File: src/rtl/imem_fetch_if.sv
// Fetch/load bus for the instruction memory.
// slave = memory side, master = fetch stage / loader.
interface imem_fetch_if #(
  parameter int DATA_W = 32,
  parameter int ADDR_W = 8
);
  logic              load_mode;
  logic              load_we;
  logic [ADDR_W-1:0] load_addr;
  logic [DATA_W-1:0] load_data;
  logic              load_err;
  logic              req_valid;
  logic              req_ready;
  logic [ADDR_W-1:0] req_addr;
  logic              rsp_valid;
  logic              rsp_ready;
  logic [DATA_W-1:0] rsp_instr;
  logic              rsp_err;
  logic              busy;

  modport slave (
    input  load_mode, load_we, load_addr, load_data,
    input  req_valid, req_addr, rsp_ready,
    output load_err, req_ready, rsp_valid,
    output rsp_instr, rsp_err, busy
  );

  modport master (
    output load_mode, load_we, load_addr, load_data,
    output req_valid, req_addr, rsp_ready,
    input  load_err, req_ready, rsp_valid,
    input  rsp_instr, rsp_err, busy
  );
endinterface

File: src/rtl/imem_fetch_unit.sv
// Instruction memory with registered read behind a
// valid/ready fetch handshake and a program-load port.
module imem_fetch_unit #(
  parameter int DATA_W = 32,
  parameter int DEPTH  = 64,
  parameter int ADDR_W = 8,
  parameter logic [DATA_W-1:0] NOP_WORD =
    DATA_W'(32'h00000013)
) (
  input logic         clk,
  input logic         rst_n,
  imem_fetch_if.slave bus
);
  localparam int IDX_W = $clog2(DEPTH);
  localparam int unsigned LIM = 4 * DEPTH;

  typedef enum logic {
    S_RUN,
    S_LOAD
  } state_t;

  state_t r_state;
  state_t w_state_nxt;

  logic [DATA_W-1:0] r_mem [DEPTH];
  logic              r_rsp_valid;
  logic [DATA_W-1:0] r_rsp_instr;
  logic              r_rsp_err;
  logic              r_load_err;

  logic             w_pend;
  logic             w_ready;
  logic             w_acc;
  logic             w_rfault;
  logic             w_lfault;
  logic             w_wr;
  logic             w_lrej;
  logic [IDX_W-1:0] w_ridx;
  logic [IDX_W-1:0] w_lidx;

  assign w_pend   = r_rsp_valid & ~bus.rsp_ready;
  assign w_ridx   = bus.req_addr[IDX_W+1:2];
  assign w_lidx   = bus.load_addr[IDX_W+1:2];
  assign w_rfault = (bus.req_addr[1:0] != 2'b00) |
                    (32'(bus.req_addr) >= LIM);
  assign w_lfault = (bus.load_addr[1:0] != 2'b00) |
                    (32'(bus.load_addr) >= LIM);
  assign w_acc    = bus.req_valid & w_ready;
  assign w_wr     = (r_state == S_LOAD) &
                    bus.load_we & ~w_lfault;
  assign w_lrej   = (r_state == S_LOAD) &
                    bus.load_we & w_lfault;

  // Mode state register.
  always_ff @(posedge clk or negedge rst_n) begin
    if (!rst_n) r_state <= S_RUN;
    else        r_state <= w_state_nxt;
  end

  // Mode transitions; LOAD waits for a stalled response to drain.
  always_comb begin
    w_state_nxt = r_state;
    w_ready     = 1'b0;
    unique case (r_state)
      S_RUN: begin
        w_ready = ~bus.load_mode & ~w_pend;
        if (bus.load_mode && !w_pend)
          w_state_nxt = S_LOAD;
      end
      S_LOAD: begin
        if (!bus.load_mode)
          w_state_nxt = S_RUN;
      end
      default: w_state_nxt = S_RUN;
    endcase
  end

  // Response register; faulting fetches skip the array.
  always_ff @(posedge clk or negedge rst_n) begin
    if (!rst_n) begin
      r_rsp_valid <= 1'b0;
      r_rsp_instr <= NOP_WORD;
      r_rsp_err   <= 1'b0;
    end else if (w_acc) begin
      r_rsp_valid <= 1'b1;
      r_rsp_err   <= w_rfault;
      if (w_rfault) r_rsp_instr <= NOP_WORD;
      else          r_rsp_instr <= r_mem[w_ridx];
    end else if (bus.rsp_ready) begin
      r_rsp_valid <= 1'b0;
    end
  end

  // One-cycle flag for a rejected load write.
  always_ff @(posedge clk or negedge rst_n) begin
    if (!rst_n) r_load_err <= 1'b0;
    else        r_load_err <= w_lrej;
  end

  // Program storage; survives reset.
  always_ff @(posedge clk) begin
    if (w_wr) r_mem[w_lidx] <= bus.load_data;
  end

  assign bus.req_ready = w_ready;
  assign bus.rsp_valid = r_rsp_valid;
  assign bus.rsp_instr = r_rsp_instr;
  assign bus.rsp_err   = r_rsp_err;
  assign bus.load_err  = r_load_err;
  assign bus.busy      = (r_state == S_LOAD);
endmodule

File: src/flat_wrapper.sv
// flat-port wrapper written by rule: the top's interface ports become plain ports
module imem_fetch_unit_flat 
#(
  parameter int DATA_W = 32,
  parameter int DEPTH  = 64,
  parameter int ADDR_W = 8,
  parameter logic [DATA_W-1:0] NOP_WORD =
    DATA_W'(32'h00000013)
)
  (clk, rst_n, bus_load_mode, bus_load_we, bus_load_addr, bus_load_data, bus_req_valid, bus_req_addr, bus_rsp_ready, bus_load_err, bus_req_ready, bus_rsp_valid, bus_rsp_instr, bus_rsp_err, bus_busy);
  imem_fetch_if #(.DATA_W(DATA_W), .ADDR_W(ADDR_W)) bus_i ();
  input logic clk;
  input logic rst_n;
  input wire logic [$bits(bus_i.load_mode)-1:0] bus_load_mode;
  input wire logic [$bits(bus_i.load_we)-1:0] bus_load_we;
  input wire logic [$bits(bus_i.load_addr)-1:0] bus_load_addr;
  input wire logic [$bits(bus_i.load_data)-1:0] bus_load_data;
  input wire logic [$bits(bus_i.req_valid)-1:0] bus_req_valid;
  input wire logic [$bits(bus_i.req_addr)-1:0] bus_req_addr;
  input wire logic [$bits(bus_i.rsp_ready)-1:0] bus_rsp_ready;
  output wire logic [$bits(bus_i.load_err)-1:0] bus_load_err;
  output wire logic [$bits(bus_i.req_ready)-1:0] bus_req_ready;
  output wire logic [$bits(bus_i.rsp_valid)-1:0] bus_rsp_valid;
  output wire logic [$bits(bus_i.rsp_instr)-1:0] bus_rsp_instr;
  output wire logic [$bits(bus_i.rsp_err)-1:0] bus_rsp_err;
  output wire logic [$bits(bus_i.busy)-1:0] bus_busy;
  assign bus_i.load_mode = bus_load_mode;
  assign bus_i.load_we = bus_load_we;
  assign bus_i.load_addr = bus_load_addr;
  assign bus_i.load_data = bus_load_data;
  assign bus_i.req_valid = bus_req_valid;
  assign bus_i.req_addr = bus_req_addr;
  assign bus_i.rsp_ready = bus_rsp_ready;
  assign bus_load_err = bus_i.load_err;
  assign bus_req_ready = bus_i.req_ready;
  assign bus_rsp_valid = bus_i.rsp_valid;
  assign bus_rsp_instr = bus_i.rsp_instr;
  assign bus_rsp_err = bus_i.rsp_err;
  assign bus_busy = bus_i.busy;
  imem_fetch_unit #(.DATA_W(DATA_W), .DEPTH(DEPTH), .ADDR_W(ADDR_W), .NOP_WORD(NOP_WORD)) u_core (.clk(clk), .rst_n(rst_n), .bus(bus_i));
endmodule
File: config.mk
export PLATFORM = asap7
export DESIGN_NAME = imem_fetch_unit_flat
export DESIGN_NICKNAME = d
export VERILOG_FILES = /design/src/rtl/imem_fetch_if.sv /design/src/rtl/imem_fetch_unit.sv /design/src/flat_wrapper.sv
export SDC_FILE = /design/constraint.sdc
export NUM_CORES = 2
export LEC_CHECK = 0
export BUFFER_PORTS_ARGS = -buffer_cell BUFx2_ASAP7_75t_R
export CORE_UTILIZATION = 45
export CORNER = BC
export CTS_CLUSTER_SIZE = 30
export DETAILED_ROUTE_END_ITERATION = 10
export PLACE_DENSITY_LB_ADDON = 0.3
export RECOVER_POWER = 50
export SYNTH_ARGS = -nofsm -noshare
export SYNTH_HDL_FRONTEND = slang
export SYNTH_SLANG_ARGS = --single-unit
File: constraint.sdc
# times in ps, capacitances in fF
create_clock -name clk -period 620 [get_ports clk]
set_input_delay 93 -clock clk [delete_from_list [all_inputs] [get_ports clk]]
set_output_delay 93 -clock clk [all_outputs]
set_load 1 [all_outputs]
# Word-level counts from Yosys, hierarchy flattened
# Memory sizes are Yosys's and may differ from the RTL's.
# Cells that the tools add are included.
dict set report totals {
  n_memories 1
  reg_bits 36
  ramBits 2048
  out_inout_bits 37
  wordCells 31
  inputBits 54
}
# memory words word_bits read_ports rd_ports_with_merged_regs write_ports line
set mem_list {}
lappend mem_list {u_core.r_mem 64 32 1 0 1 imem_fetch_unit.sv:25} ;# logic [DATA_W-1:0] r_mem [DEPTH];
dict set report classes {
  muxes 9
  reduce_logical 5
  bitwise_logic 11
}
# op count
set ops {}
lappend ops {{two-way mux 32 bit} 1}
lappend ops {{two-way mux 1 bit} 7}
lappend ops {{AND 1 bit} 6}
lappend ops {{nonzero test 2 bit} 3}
lappend ops {{inverter 1 bit} 5}
lappend ops {{case mux 1 bit (2 select lines)} 1}
lappend ops {{logical AND 1 bit} 1}
lappend ops {{zero test 1 bit} 1}

# Longest topological paths before layout
dict set report logic_depth {
  ltp_word 7
  ltp_mapped 11
  mapped_depth_nobuf 7
}

# Least setup slack after synthesis
# Ideal clock, no wire load.
dict set report synth_path {
  kind {input-to-reg}
  from {input bus_req_addr[3]}
  to {register u_core.r_rsp_instr[1] (netlist: u_core.bus.rsp_instr[1])}
  path_buffers 4
  stages 9
  required_ps 614.8
  path_slack_ps 333.2
  setup_time_ps 5.2
  t_arrival_ps 281.6
  path_cell_list {BUFx6f -> BUFx6f -> BUFx2 -> BUFx2 -> OA211x2 -> OR4x1 -> OA211x2 -> OA33x2 -> OA21x2}
}
dict set report synth_via {
  elab_chain_len 2
}
# element line
set synth_lines {}
lappend synth_lines {{from (decl)} flat_wrapper.sv:19} ;# input wire logic [$bits(bus_i.req_addr)-1:0] bus_req_addr;
lappend synth_lines {{memory read (64 x 32 bit)} n/a}
lappend synth_lines {{two-way mux 32 bit} imem_fetch_unit.sv:87} ;# if (w_rfault) r_rsp_instr <= NOP_WORD;
lappend synth_lines {{to (signal assigned)} imem_fetch_unit.sv:88} ;# else r_rsp_instr <= r_mem[w_ridx];
lappend synth_lines {{to (decl)} imem_fetch_unit.sv:27} ;# logic [DATA_W-1:0] r_rsp_instr;
# No other way between the ends.
# A chain may end at the register's enable or synchronous reset.

# Worst setup path in the final report
dict set report layout_path {
  from {register u_core.r_state (netlist: u_core.bus.busy)}
  to {memory u_core.r_mem[61][17]}
}
dict set report layout_via {
  elab_chain_len 4
}
# element line
set layout_lines {}
lappend layout_lines {{from (decl)} imem_fetch_unit.sv:22} ;# state_t r_state;
lappend layout_lines {{from (signal assigned)} imem_fetch_unit.sv:57} ;# else r_state <= w_state_nxt;
lappend layout_lines {{AND 1 bit} imem_fetch_unit.sv:49} ;# assign w_wr = (r_state == S_LOAD) &
lappend layout_lines {{AND 1 bit} imem_fetch_unit.sv:50} ;# bus.load_we & ~w_lfault;
lappend layout_lines {{two-way mux 1 bit} imem_fetch_unit.sv:102} ;# if (w_wr) r_mem[w_lidx] <= bus.load_data;
lappend layout_lines {{two-way mux 1 bit (implied by the code)} imem_fetch_unit.sv:102}
lappend layout_lines {{to (decl)} imem_fetch_unit.sv:25}
# No other way between the ends.

==> metrics <==
layout cell share with drive strength beyond 1=0.1620; IO Count=91; NumNets Final=10530; Worst Setup End Kind=register; Data required, critical path=slightly above 700 ps; CP Launch Point=u_core.bus.busy; post-route insts no fill=about 11000; clk slew on worst S/H paths=between 15 and 20 ps; GRT overflow=0; CP arrival=between 500 and 600 ps; core area=just over 3000 sq um; Syn Area/Cell=0.1247 sq um; first-pass GRT wire length=roughly 52000 microns; FF-to-FF setup slack=~180 ps; dpl cell area=~1400 sq um; setup TNS=0 ps; Synth Cell Area=roughly 1400 sq um; setup violators final=0; Post-synth ARST share=0.01727; Period minus WS final=437.3 ps; filler instances=about 14000; DRC Markers=0; RR Endpoint=u_core.r_mem[61][17]; TritonRoute pass-1 iters=6; Syn. warnings=1; DR vias/cell=roughly 8.6; Slew Viols, Final=395; Hold WS=~23 ps; final WL=36670 microns; CTS Buf Count=~110; Wirelength per Cell=about 3.3 microns; Synth Instances=11130; htree depth=3; period utilisation layout=0.7053; Critical Path Start Type=register; CTS Sinks=2084; Initial DRC Count=roughly 2900; worst ir drop on vdd=4.583 mV; Final Hold Vio Count=0; ys flop type=DFFHQNx1; Max Fclk=~2300 MHz; utilization after layout=0.4603; Area Growth Syn to Fin=1.868%; Tightest Hold Check Type=primary input to register; Max-Cap Viols=10; largest net degree at the start of global routing=130; global placer's final weighted congestion=~0.58; Die ar.=between 3000 and 4000 sq um; CTS tree=done; clk root buf=BUFx16f; worst slew pin tran=approximately 440 ps; sequential share of the synthesized area=0.4400; total global-route track usage=0.1287; Clock Tree Buf Depth=3; CP max FO=49; detailed placer's ending HPWL=between 20000 and 25000 microns; register bit total from synthesis=~2100; RSZ-0062 raised after global routing=no; fin area=~1400 sq um; Slew HR=-0.3877; vias in the first global route=about 82000; reg2reg path depth=8; critical path endpoint=u_core.r_mem[61][17]; CP Class=register to register; post-synth cell types=33; worst skew pair latency=a little under 100 ps; Final Total Pwr=roughly 12 mW; post-route ant nets=0; FF-to-FF Start=u_core.bus.busy; pwr/cell area=between 8000 and 9000 nW/um^2; pre-CTS setup slack=about 150 ps; failing checks=max-capacitance violations, max-slew violations; outcome=finished, violations left; placed cells=between 10000 and 15000; Min-Delay Path Depth=2; die width=about 58 microns; setup bufs post-CTS=0; PortBufs=90; ANT cells=0; starting density of the core=0.4519; Layout Skew=between 15 and 20 ps; Static Leakage=~900 nW; final worst slack=between 150 and 200 ps; vias post-DR=96030; num rows=just over 200; die height=57.55 microns
cell families (layout without fill, tap and decap cells):
kind of cell / count (synthesis) / after routing / share of synthesized area
AND/OR/NAND/NOR: 3613 / 3613 / 0.2284
AO/OA/AOI/OAI: 3390 / 3390 / 0.2413
flip-flops: 2084 / 2084 / 0.4400
other: 1 / 36 / 0.00003150
buffers and inverters: 2044 / 1450 / 0.09034
layout make-up:
type                       instances  area [sq um]  area share
tie                               36         1.575    0.001113
tap                              617         17.99     0.01272
inverter                         961         42.21     0.02984
multi-input combinational       7003         652.1      0.4611
sequential                      2084         610.8      0.4319
timing repair buffer             287         25.79     0.01824
clock inverter                    50         6.794    0.004804
clock buffer                     152         57.04     0.04033
synthesized netlist by cell type (all sizes together), types with 6 or more instances:
| library cell | n | share of area |
|---|---|---|
| OR2 | 21 | 0.0013 |
| AOI21 | 30 | 0.0025 |
| INV | 961 | 0.030 |
| OR4 | 31 | 0.0023 |
| AND4 | 19 | 0.0014 |
| NAND2 | 1014 | 0.064 |
| AND2 | 109 | 0.0069 |
| OA21 | 48 | 0.0035 |
| AND3 | 60 | 0.0038 |
| BUF | 1083 | 0.060 |
| AO32 | 43 | 0.0036 |
| OR3 | 286 | 0.018 |
| AO33 | 26 | 0.0027 |
| DFFASRHQN | 36 | 0.0098 |
| OA33 | 76 | 0.0080 |
| AO22 | 15 | 0.0014 |
| OA211 | 940 | 0.079 |
| DFFHQN | 2048 | 0.43 |
| AOI211 | 10 | 0.0013 |
| OAI21 | 6 | 0.00050 |
| NOR2 | 2065 | 0.13 |
| AO21 | 2187 | 0.14 |
| AO221 | 9 | 0.00095 |
layer usage:
| metal | vias to the layer above | routed length [microns] | global-route usage | part of all wire |
|---|---|---|---|---|
| M1 | 35340 | - | - | - |
| M2 | 53510 | 13500 | 0.3029 | 0.37 |
| M3 | 6612 | 17610 | 0.2661 | 0.48 |
| M4 | 532 | 4703 | 0.03710 | 0.13 |
| M5 | 32 | 809 | 0.01912 | 0.022 |
| M6 | 4 | 34 | 0.0003923 | 0.00093 |
| M7 | - | 4 | 0 | 0.00011 |
cells in the final DEF (no fill, tap or decap), drive strengths merged, types with 48 or more instances in the layout:
cell type,instances
AND2,109
AND3,60
AO21,2187
BUF,439
DFFHQN,2048
INV,1004
NAND2,1014
NOR2,2065
OA21,48
OA211,940
OA33,76
OR3,286
critical path, stage by stage, from the launching register on:
cell and delay (ps):
DFFASRHQNx1 51, INVx1 18, AND3x1 24, AND2x2 25, AND3x1 31, AND4x1 177, BUFx3 55, NOR2x1 12
AO21x1 17
state kept, by name, indices dropped and copies added (netlist names):
signal / flops
u_core.r_mem: 2048
u_core.bus.load_err: 1
u_core.bus.rsp_instr: 32
u_core.bus.rsp_valid: 1
u_core.bus.busy: 1
u_core.bus.rsp_err: 1
what timing repair did:
item	CTS	global route
hold buffers	6	0
setup endpoints to repair	0	0
endpoints found under the hold margin	3	0
resized for setup	0	0
worst min path at each step:
| stage | start | to | slack [ps] |
|---|---|---|---|
| final | bus_load_data[17] | u_core.r_mem[59][17] | 23 |
| after detailed placement | u_core.r_mem[6][1] | u_core.r_mem[6][1] | 44 |
| after global routing | bus_load_data[17] | u_core.r_mem[60][17] | 16 |
| after floorplan | u_core.bus.busy | u_core.bus.busy | 41 |
| after global placement | u_core.bus.busy | u_core.bus.busy | 44 |
| after CTS | bus_load_data[17] | u_core.r_mem[59][17] | 5 |
power breakdown:
| part | switching [mW] | internal (mW) |
|---|---|---|
| logic | 0.599 | 0.624 |
| clock network | 1.95 | 2.84 |
| registers | 0.195 | 5.44 |
No activity file was read; power rests on OpenSTA's default activity.
